## src/rtl/idli_pkg.sv

```systemverilog
// Shared types for the idli core datapath.
// Word, slice and counter types plus UART receiver states.
package idli_pkg;

  typedef logic [3:0]  slice_t;
  typedef logic [15:0] data_t;
  typedef logic [1:0]  ctr_t;

  typedef enum logic [1:0] {
    UART_RX_IDLE,
    UART_RX_START,
    UART_RX_DATA,
    UART_RX_STOP
  } uart_rx_state_t;

  localparam int unsigned UART_CLKS_PER_BIT = 16;

  function automatic slice_t slice_sel(
    input data_t d,
    input ctr_t  c
  );
    slice_t s;
    s = '0;
    unique case (1'b1)
      c == 2'd0: s = d[3:0];
      c == 2'd1: s = d[7:4];
      c == 2'd2: s = d[11:8];
      c == 2'd3: s = d[15:12];
      default:   s = '0;
    endcase
    return s;
  endfunction

endpackage

```

## src/rtl/idli_sync_m.sv

```systemverilog
// Generic two-flop synchroniser for a single asynchronous bit.
// Reset value is a parameter so idle-high lines come up idle.
module idli_sync_m #(
  parameter logic RST_VAL = 1'b0
) (
  input  logic i_clk,
  input  logic i_rst_n,
  input  logic i_d,
  output logic o_q
);

  logic [1:0] ff_q;

  always_ff @(posedge i_clk or negedge i_rst_n) begin
    if (!i_rst_n) begin
      ff_q <= {2{RST_VAL}};
    end else begin
      ff_q <= {ff_q[0], i_d};
    end
  end

  assign o_q = ff_q[1];

endmodule

```

## src/rtl/idli_uart_rx_m.sv

```systemverilog
// UART 8N1 receiver feeding the SRC_UART operand path.
// Pairs bytes little-endian into a single buffered 16b word.
module idli_uart_rx_m
  import idli_pkg::*;
#(
  parameter int unsigned CLKS_PER_BIT = UART_CLKS_PER_BIT
) (
  input  logic   i_clk,
  input  logic   i_rst_n,
  input  logic   i_uart_rx,
  input  ctr_t   i_ctr,
  input  logic   i_rd,
  output logic   o_valid,
  output slice_t o_slice,
  output logic   o_err,
  output logic   o_overrun
);

  localparam int unsigned CW = $clog2(CLKS_PER_BIT);

  typedef logic [CW-1:0] bctr_t;

  localparam bctr_t HALF = bctr_t'(CLKS_PER_BIT / 2 - 1);
  localparam bctr_t FULL = bctr_t'(CLKS_PER_BIT - 1);

  logic rx_s;

  uart_rx_state_t state_q, state_d;
  bctr_t          bit_ctr_q, bit_ctr_d;
  logic [2:0]     bit_idx_q, bit_idx_d;
  logic [7:0]     byte_q, byte_d;
  logic [7:0]     lo_q, lo_d;
  logic           hi_q, hi_d;
  data_t          buf_q, buf_d;
  logic           valid_q, valid_d;
  logic           err_q, err_d;
  logic           ovr_q, ovr_d;

  logic  ctr_zero;
  logic  stop_smp;
  logic  word_done;
  logic  pop;
  data_t word;

  idli_sync_m #(
    .RST_VAL (1'b1)
  ) u_sync (
    .i_clk   (i_clk),
    .i_rst_n (i_rst_n),
    .i_d     (i_uart_rx),
    .o_q     (rx_s)
  );

  assign ctr_zero = (bit_ctr_q == '0);

  always_comb begin
    state_d   = state_q;
    bit_ctr_d = bit_ctr_q;
    bit_idx_d = bit_idx_q;
    byte_d    = byte_q;
    stop_smp  = 1'b0;
    unique case (state_q)
      UART_RX_IDLE: begin
        if (!rx_s) begin
          bit_ctr_d = HALF;
          state_d   = UART_RX_START;
        end
      end
      UART_RX_START: begin
        if (!ctr_zero) begin
          bit_ctr_d = bit_ctr_q - bctr_t'(1);
        end else if (!rx_s) begin
          bit_ctr_d = FULL;
          bit_idx_d = '0;
          state_d   = UART_RX_DATA;
        end else begin
          state_d = UART_RX_IDLE;
        end
      end
      UART_RX_DATA: begin
        if (!ctr_zero) begin
          bit_ctr_d = bit_ctr_q - bctr_t'(1);
        end else begin
          byte_d    = {rx_s, byte_q[7:1]};
          bit_ctr_d = FULL;
          bit_idx_d = bit_idx_q + 3'd1;
          if (bit_idx_q == 3'd7) begin
            state_d = UART_RX_STOP;
          end
        end
      end
      UART_RX_STOP: begin
        // Leave mid stop bit so back-to-back frames tolerate baud skew.
        if (!ctr_zero) begin
          bit_ctr_d = bit_ctr_q - bctr_t'(1);
        end else begin
          stop_smp = 1'b1;
          state_d  = UART_RX_IDLE;
        end
      end
      default: state_d = UART_RX_IDLE;
    endcase
  end

  assign pop  = valid_q && i_rd && (i_ctr == 2'd3);
  assign word = {byte_q, lo_q};

  always_comb begin
    lo_d      = lo_q;
    hi_d      = hi_q;
    buf_d     = buf_q;
    valid_d   = valid_q;
    err_d     = 1'b0;
    ovr_d     = 1'b0;
    word_done = 1'b0;
    if (stop_smp) begin
      if (!rx_s) begin
        err_d = 1'b1;
        hi_d  = 1'b0;
      end else if (!hi_q) begin
        lo_d = byte_q;
        hi_d = 1'b1;
      end else begin
        hi_d      = 1'b0;
        word_done = 1'b1;
      end
    end
    if (word_done) begin
      if (!valid_q || pop) begin
        buf_d   = word;
        valid_d = 1'b1;
      end else begin
        ovr_d = 1'b1;
      end
    end else if (pop) begin
      valid_d = 1'b0;
    end
  end

  always_ff @(posedge i_clk or negedge i_rst_n) begin
    if (!i_rst_n) begin
      state_q   <= UART_RX_IDLE;
      bit_ctr_q <= '0;
      bit_idx_q <= '0;
      byte_q    <= '0;
      lo_q      <= '0;
      hi_q      <= 1'b0;
      buf_q     <= '0;
      valid_q   <= 1'b0;
      err_q     <= 1'b0;
      ovr_q     <= 1'b0;
    end else begin
      state_q   <= state_d;
      bit_ctr_q <= bit_ctr_d;
      bit_idx_q <= bit_idx_d;
      byte_q    <= byte_d;
      lo_q      <= lo_d;
      hi_q      <= hi_d;
      buf_q     <= buf_d;
      valid_q   <= valid_d;
      err_q     <= err_d;
      ovr_q     <= ovr_d;
    end
  end

  assign o_valid   = valid_q;
  assign o_slice   = valid_q ? slice_sel(buf_q, i_ctr) : '0;
  assign o_err     = err_q;
  assign o_overrun = ovr_q;

endmodule

```

## config.mk

```make
export PLATFORM = ihp-sg13g2
export DESIGN_NAME = idli_uart_rx_m
export DESIGN_NICKNAME = d
export VERILOG_FILES = /design/src/rtl/idli_pkg.sv /design/src/rtl/idli_sync_m.sv /design/src/rtl/idli_uart_rx_m.sv
export SDC_FILE = /design/constraint.sdc
export NUM_CORES = 1
export LEC_CHECK = 0
export BUFFER_PORTS_ARGS = -buffer_cell sg13g2_buf_4
export CORE_MARGIN = 18
export CORE_UTILIZATION = 41
export DETAILED_ROUTE_END_ITERATION = 10
export GPL_TIMING_DRIVEN = 0
export SLEW_MARGIN = 25
export SYNTH_ARGS = -nofsm -noshare
export SYNTH_HDL_FRONTEND = slang
export SYNTH_SLANG_ARGS = --single-unit
```

## constraint.sdc

```tcl
create_clock -name i_clk -period 2.9 [get_ports i_clk]
set_clock_uncertainty 0.15 [all_clocks]
set_input_delay 0.435 -clock i_clk [delete_from_list [all_inputs] [get_ports i_clk]]
set_output_delay 0.435 -clock i_clk [all_outputs]
set_load 0.005 [all_outputs]
```

Word level (Yosys, flattened, before mapping) --
Index checks and enable logic that the tools add are counted. W data, S select, Z words.
Cells by class: mux-type cells 33, reductions and logical operators 16, equality and inequality tests 16, add/subtract/negate cells 2, bitwise logic cells 1
Operators with widths (number):
- $pmux W4 S4 | 2
- $mux W4 | 6
- $mux W1 | 14
- $ne A2 B2 Y1 const B | 7
- $mux W2 | 6
- $mux W3 | 3
- $eq A2 B2 Y1 const B | 4
- $pmux W2 S4 | 1
- $pmux W3 S2 | 1
- $reduce_and A2 Y1 | 3
- $reduce_and A3 Y1 | 2
- $reduce_and A5 Y1 | 1
- $eq A2 B1 Y1 const B | 2
- $logic_not A2 Y1 | 2
- $logic_not A4 Y1 | 1
- $reduce_and A4 Y1 | 1
- $reduce_bool A2 Y1 | 2
- $sub A4 B1 Y4 const B | 1
- $add A3 B1 Y3 const B | 1
- $eq A3 B3 Y1 const B | 1
- $ne A3 B3 Y1 const B | 1
- $logic_and A1 B1 Y1 | 2
- $ne A2 B1 Y1 const B | 1
- $logic_not A1 Y1 | 1
- other kinds (2) | 2
Storage, ports and cells: bits of input ports 6, register bits 47, word-level logic and storage cells 79

Logic depth before layout (Yosys ltp) --
Gate-level depths: netlist of run 1.
depth in word-level cells 6, gate-level depth with buffers 7, depth with buffers taken out 4

Hierarchy --
Synthesis of run 1 repeated with hierarchy kept, for this count alone.
Unflattened totals: cells, all modules 154, area total of the unflattened synthesis 3717.6 sq um
By module, submodules not included:
- idli_uart_rx_m | area each 3605.1 sq um, instances 1, seq. area each 2204.5 sq um, cells an instance 150
- idli_sync_m | area each 112.5 sq um, instances 1, seq. area each 98.0 sq um, cells an instance 4

Worst setup path before layout of run 1 --
OpenSTA, ideal clock, no wires.
kind input to output, start input port i_ctr[1], end output port o_slice[0], path buffers 1, stages 3, data required time 2.315 ns, setup slack 1.372 ns, arrival time 0.943 ns, path through buf_1 mux4_1 and2_1
Between the ends: word-level cells in the longest chain between the ends 3, elaborated cells between the ends (all ways) 6, those cells by class eq/ne: 3; mux: 2; reduce/logical: 1
RTL lines:
- start: declaration | RTL line idli_uart_rx_m.sv:11 | input ctr_t i_ctr,
- $eq A2 B2 Y1, or another cell as far along | RTL line idli_pkg.sv:28 | c == 2'd3: s = d[15:12];
- $pmux W4 S4 * | RTL line idli_pkg.sv:24 | unique case (1'b1)
- $mux W4 * | RTL line idli_uart_rx_m.sv:167 | assign o_slice = valid_q ? slice_sel(buf_q, i_ctr) : '0;
- end: declaration | RTL line idli_uart_rx_m.sv:14 | output slice_t o_slice,
Mark *: on every way between the ends. The rest lies on a longest branch, timed or not.

Worst setup path in the final report of run 1 --
start register bit_ctr_q[0], end register buf_q[7]
Between the ends: word-level cells in the longest chain between the ends 5
RTL lines:
- start: declaration | RTL line idli_uart_rx_m.sv:29 | bctr_t bit_ctr_q, bit_ctr_d;
- start signal: assignment | RTL line idli_uart_rx_m.sv:154 | bit_ctr_q <= bit_ctr_d;
- $logic_not A4 Y1 | RTL line idli_uart_rx_m.sv:54 | assign ctr_zero = (bit_ctr_q == '0);
- $mux W1 | RTL line idli_uart_rx_m.sv:94 | if (!ctr_zero) begin
- $mux W1 | RTL line idli_uart_rx_m.sv:62 | unique case (state_q)
- $mux W1 | RTL line idli_uart_rx_m.sv:116 | if (stop_smp) begin
- $reduce_and A2 Y1 (no source line)
- end signal: assignment | RTL line idli_uart_rx_m.sv:159 | buf_q <= buf_d;
- end: declaration | RTL line idli_uart_rx_m.sv:34 | data_t buf_q, buf_d;
Every way passes these cells. A chain may end at the register's enable or synchronous reset.

==> flow_summary.json, run 1 <==
{
  "seq_power_share": 0.693,
  "via_count": 1288,
  "p_switching_uw": 268,
  "ff_latch_area_sq_um": 2300,
  "ys_ff_latch": 47,
  "clock_latency_ns": 0.23,
  "seq_area_frac_synth": 0.612,
  "dp.cells": 179,
  "fanout_violations": 0,
  "crit_path_start_kind": "flop",
  "pin_count": 13,
  "clock_path_buffers": 2,
  "fp.dieArea_sq_um": 17400,
  "place_congestion": 0.449,
  "antenna-diode-count": 0,
  "port_buffers": 11,
  "p_int_mw": 1.16,
  "grt_remaining_overflow": 0,
  "ctsHoldBuffers": 0,
  "period_share": 0.611,
  "clock_power_share": 0.177,
  "synth.top_cell.area_share": 0.612,
  "core_area_sq_um": 9030,
  "synth_area_leaders": "dfrbpq_1, mux2_1, mux2_2",
  "synth_ff_type": "dfrbpq_1",
  "syn_inst": 155,
  "synth_nets": 161,
  "cts_max_level": 3,
  "wl_per_cell_microns": 30.0,
  "path_max_fanout": 8,
  "max_slew_margin": 0.869,
  "finalSetupTns_ns": 0,
  "tritoncts": "done",
  "postPlaceCellArea_sq_um": 4020,
  "cts_setup_buffers": 0,
  "tapCellCount": 0,
  "worst_slack_ns": 1.13,
  "detail_route.vias_per_cell": 6.81,
  "p_per_area_nw_per_um2": 343,
  "grt_max_degree": 9,
  "dr.pass1.iters": 4,
  "synth_top_area_cell": "dfrbpq_1",
  "drt_iter0_drc": 119,
  "grt_pass1_vias": 1401,
  "final_cell_mix": "dfrbpq_1, mux2_1, buf_4",
  "cts_root_buffer": "buf_4",
  "p_sw_frac": 0.188,
  "clock_sinks": 47,
  "hold_violations": 0,
  "status": "completed",
  "worst_pin_slew_ns": 0.329,
  "worst_setup_path_end_kind": "flop",
  "p_leak_nw": 328,
  "nNetsFinal": 196,
  "r2r_slack_ns": 1.13,
  "drc": 0,
  "drv_slew": 0,
  "ant_nets": 0,
  "final_common_cell": "dfrbpq_1",
  "cts_resized": 0,
  "clk_pin_slew_ns": 0.05,
  "yosys_warnings": 1,
  "worstPathArrival_ns": 1.73,
  "setup_viol": 0,
  "pre_cts_ws_ns": 1.03,
  "fillers": 512,
  "cp_data_required_time_ns": 2.86,
  "drv_cap": 0,
  "min_path_cells": 0,
  "finalCriticalPeriod_ns": 1.77,
  "row_count": 25,
  "die_w_microns": 132,
  "fmax_mhz": 565,
  "worstSetupPathType": "flop to flop",
  "comb_power_share": 0.130,
  "hp-class": "flop to flop",
  "power_mw": 1.43,
  "syn_area_sq_um": 3760,
  "finalInstanceArea_sq_um": 4150,
  "antenna_found_initial": 0,
  "synth.distinct_cells": 27,
  "cts_made_buffers": 9,
  "whs_ns": 0.0461,
  "final_cells": 189,
  "drt-total-wl_mm": 5.68,
  "avgSynthCellArea_sq_um": 24.3,
  "drive_above_1_share": 0.185,
  "grt_usage": 0.0502,
  "initial_core_util": 0.417,
  "worst-r2r-cell-count": 7,
  "grt_pass1_wl_mm": 9.38,
  "area_growth_syn_to_layout_pct": 10.4,
  "rsz0062_at_grt": "no",
  "hpwlAfterDp_mm": 4.26,
  "worst_ir_drop_vdd_uv": 1950,
  "multiInputGateArea_sq_um": 1350,
  "die_y_microns": 132,
  "final_core_util": 0.460
}
## layer usage
| metal | share of wire | vias up | track usage | wire length, microns |
|---|---|---|---|---|
| Metal2 | 0.54 | 595 | 0.135 | 3090 |
| Metal3 | 0.42 | 27 | 0.0724 | 2410 |
| Metal1 | - | 666 | - | - |
| Metal5 | 0 | - | 0 | 0 |
| Metal4 | 0.031 | 0 | 0.00191 | 175 |
## cells by family after synthesis
kind of cell / count (synthesis) / share of synthesized area
DFF: 47 / 0.612
and+or+nand+nor: 46 / 0.113
muxes: 37 / 0.203
AOI/OAI and AO/OA: 16 / 0.0410
buffers and inverters: 9 / 0.0304
## final timing paths
path / startpoint / to
min in group asynchronous: i_rst_n / bit_idx_q[2]$_DFFE_PN0P_
max reg2reg: bit_ctr_q[0]$_DFFE_PN0P_ / buf_q[7]$_DFFE_PN0P_
max in group asynchronous: i_rst_n / buf_q[12]$_DFFE_PN0P_
min: u_sync.ff_q[0]$_DFF_PN1_ / u_sync.ff_q[1]$_DFF_PN1_
max: bit_ctr_q[0]$_DFFE_PN0P_ / buf_q[7]$_DFFE_PN0P_
min reg2reg: u_sync.ff_q[0]$_DFF_PN1_ / u_sync.ff_q[1]$_DFF_PN1_
## cell usage after synthesis (3+ instances only)
| library cell | instances |
|---|---|
| nand4_1 | 3 |
| and2_1 | 5 |
| nand2_1 | 9 |
| nor2b_1 | 5 |
| o21ai_1 | 5 |
| mux2_2 | 8 |
| mux2_1 | 25 |
| dfrbpq_1 | 47 |
| buf_1 | 4 |
| nand3_1 | 6 |
| nor2_1 | 6 |
| mux4_1 | 4 |
| a21oi_1 | 8 |
## worst max-delay path, cell delays in order, from the launching register on
cell      delay (ns)
dfrbpq_1        0.23
nor4_2          0.33
and2_2          0.22
nand4_1         0.13
buf_4           0.14
buf_16          0.09
buf_1           0.19
mux2_1          0.18
## power groups by stage
stage	sequential [mW]	combinational (mW)	clock (mW)
floorplan	0.990	0.133	0
global placement	0.995	0.165	0
detailed placement	1.00	0.183	0
CTS	0.987	0.187	0.258
global route	0.993	0.207	0.284
finish	0.989	0.185	0.253
## layout make-up
cell class,count,share of cell area
Buffer,7,0.0249
Clock buffer,9,0.0315
Clock inverter,1,0.00131
Inverter,2,0.00262
Multi-Input combinational cell,99,0.324
Sequential cell,47,0.554
Timing Repair Buffer,24,0.0612
## state kept, by name, summed over array words and instances, names as in the netlist
name / count
o_err: 1
o_valid: 1
bit_ctr_q: 4
u_sync.ff_q: 2
state_q: 2
bit_idx_q: 3
byte_q: 8
lo_q: 8
buf_q: 16
hi_q: 1
o_overrun: 1
Note: power is estimated with default switching activity, not from simulation.
==> inputs of run 2 (changes only) <==
--- a/config.mk
+++ b/config.mk
@@ -5,6 +5,7 @@
 export SDC_FILE = /design/constraint.sdc
 export NUM_CORES = 1
 export LEC_CHECK = 0
+export ABC_AREA = 1
 export BUFFER_PORTS_ARGS = -buffer_cell sg13g2_buf_4
 export CORE_MARGIN = 18
 export CORE_UTILIZATION = 41
==> constraint.sdc (replaced) <==
create_clock -name i_clk -period 1.7 [get_ports i_clk]
set_clock_uncertainty 0.15 [all_clocks]
set_input_delay 0.255 -clock i_clk [delete_from_list [all_inputs] [get_ports i_clk]]
set_output_delay 0.255 -clock i_clk [all_outputs]
set_load 0.005 [all_outputs]
==> flow_summary.json, run 2 <==
{
  "drv_slew": 0,
  "area_growth_syn_to_layout_pct": 10.9,
  "hpwlAfterDp_mm": 4.67,
  "finalCriticalPeriod_ns": 1.48,
  "whs_ns": 0.0467,
  "cts_setup_buffers": 0,
  "status": "completed",
  "final_common_cell": "nand2_1",
  "finalSetupTns_ns": 0,
  "dp.cells": 261,
  "hold_violations": 0,
  "cpPeakStageDelay_ns": 0.22,
  "nNetsFinal": 279,
  "antenna-diode-count": 0,
  "syn_inst": 235,
  "final_cells": 272,
  "final_cell_mix": "nand2_1, dfrbpq_1, inv_1",
  "synth_ff_type": "dfrbpq_1",
  "worstSetupPathType": "flop to flop",
  "critPathSlowestCell": "dfrbpq_1",
  "hp-class": "flop to flop",
  "synth.distinct_cells": 21,
  "synth_compound_area_frac": 0.101,
  "crit_chain": "nor2_2 > nand3_1 > buf_4 > nor2_2 > nand3_1 > buf_4 > buf_16 > buf_1 > nand2_2 > nand2_1",
  "synth_area_leaders": "dfrbpq_1, nand2_1, o21ai_1",
  "largest_register_ffs": 16,
  "clock_latency_ns": 0.23,
  "die_w_microns": 134,
  "clock_path_buffers": 2,
  "wl_metal4_microns": 60,
  "path_delay_family": "simple AND/OR/NAND/NOR gates",
  "drt-total-wl_mm": 5.99,
  "dr.pass1.iters": 4,
  "row_count": 25,
  "cts_root_buffer": "buf_4",
  "fanout_violations": 0,
  "top_regs": "buf_q x16, byte_q x8, lo_q x8",
  "dr_wl_metal3_mm": 2.65,
  "rsz0062_at_grt": "no",
  "yosys.area_share.simple": 0.229,
  "yosys_warnings": 1,
  "p_per_area_nw_per_um2": 532,
  "cp_num_buf_inv": 4,
  "seq_area_frac_synth": 0.588,
  "largest_register": "buf_q",
  "grt_usage": 0.0501,
  "synth.top_cell.area_share": 0.588,
  "grt_max_degree": 9,
  "grt_remaining_overflow": 0,
  "initial_core_util": 0.426,
  "max_slew_margin": 0.906,
  "clk_pin_slew_ns": 0.05,
  "fp.dieArea_sq_um": 17900,
  "final_core_util": 0.472,
  "worst_slack_ns": 0.222,
  "ys_ff_latch": 47,
  "worst_pin_slew_ns": 0.236,
  "drive_above_1_share": 0.162,
  "drv_cap": 0,
  "avgSynthCellArea_sq_um": 16.7,
  "crit_path_start_kind": "flop",
  "tapCellCount": 0,
  "worstPathArrival_ns": 1.45,
  "finalInstanceArea_sq_um": 4350,
  "path_max_fanout": 8,
  "detail_route.vias_per_cell": 5.83,
  "drt_iter0_drc": 86,
  "period_share": 0.870,
  "die_y_microns": 134,
  "synth_top_area_cell": "dfrbpq_1",
  "drc": 0,
  "ant_nets": 0,
  "power_mw": 2.31,
  "via_count": 1585,
  "place_congestion": 0.445,
  "synth_xor_area_frac": 0.0111,
  "grt_pass1_vias": 1680,
  "synth.area.mux_share": 0,
  "cp_data_required_time_ns": 1.67,
  "core_area_sq_um": 9210,
  "grt_pass1_wl_mm": 9.75,
  "postPlaceCellArea_sq_um": 4190,
  "cts_made_buffers": 9,
  "port_buffers": 12,
  "synth.most_common_cell": "nand2_1",
  "worst_setup_path_end_kind": "flop",
  "wl_per_cell_microns": 22.0,
  "syn_area_sq_um": 3920,
  "pin_count": 13,
  "antenna_found_initial": 0,
  "pre_cts_ws_ns": 0.0583,
  "synth_comb_area_leader": "simple AND/OR/NAND/NOR gates",
  "synthTopCellsByCount": "nand2_1, dfrbpq_1, inv_1, o21ai_1, nand3_1",
  "p_leak_nw": 322,
  "wl_metal2_mm": 3.28,
  "setup_viol": 0,
  "worst_ir_drop_vdd_uv": 4620,
  "tritoncts": "done",
  "highest_layer": "Metal4",
  "clock_sinks": 47,
  "synth_nets": 241,
  "fmax_mhz": 676,
  "cts_max_level": 3
}
run 2: cell types whose count changed after synthesis, sizes merged, moves of 4 or more:
cell,delta
nand2,+66
mux2,-33
inv,+24
o21ai,+21
nand3,+13
a22oi,+7
and2,-6
mux4,-4
or2,-4
run 2: per-layer routing:
metal | vias to the layer above | GRT usage
Metal1 | 872 | -
Metal2 | 707 | 0.128
Metal3 | 6 | 0.0783
Metal4 | 0 | 0
Metal5 | - | 0
run 2: worst reg2reg max path: stages, from the launching register on:
cell and delay [ns]:
dfrbpq_1 0.22, nor2_2 0.10, nand3_1 0.08, buf_4 0.11
nor2_2 0.10, nand3_1 0.11, buf_4 0.13, buf_16 0.08
buf_1 0.17, nand2_2 0.06, nand2_1 0.05
run 2: path summary, 6_finish.rpt:
check | start | endpoint | slack, ns | depth (start not counted)
max | bit_ctr_q[0]$_DFFE_PN0P_ | buf_q[6]$_DFFE_PN0P_ | 0.22 | 10
min | u_sync.ff_q[0]$_DFF_PN1_ | u_sync.ff_q[1]$_DFF_PN1_ | 0.05 | 0
max reg2reg | bit_ctr_q[0]$_DFFE_PN0P_ | buf_q[6]$_DFFE_PN0P_ | 0.22 | 10
min reg2reg | u_sync.ff_q[0]$_DFF_PN1_ | u_sync.ff_q[1]$_DFF_PN1_ | 0.05 | 0
max in group asynchronous | i_rst_n | buf_q[2]$_DFFE_PN0P_ | 0.80 | 3
min in group asynchronous | i_rst_n | lo_q[1]$_DFFE_PN0P_ | 0.31 | 2
run 2: cell type report:
type                            count  area [sq um]
Buffer                              8           140
Clock buffer                        9           131
Clock inverter                      1          5.44
Fill cell                         548          4860
Inverter                           26           142
Multi-Input combinational cell    154          1340
Sequential cell                    47          2300
Timing Repair Buffer               27           292
run 2: power breakdown:
group / switching (mW) / internal [mW]
logic: 0.150 / 0.0930
registers: 0.0463 / 1.60
clock network: 0.233 / 0.196
run 2: cells by family (layout without fill, tap and decap cells):
logic type / after synthesis / in the layout
simple gates: 109 / 109
flops: 47 / 47
compound gates: 42 / 42
buf+inv: 34 / 71
xor+xnor: 3 / 3
run 2: timing repair:
action	4_1_cts	5_1_grt
hold buffers	1	0
resized for setup	0	0
hold endpoints to repair	1	0
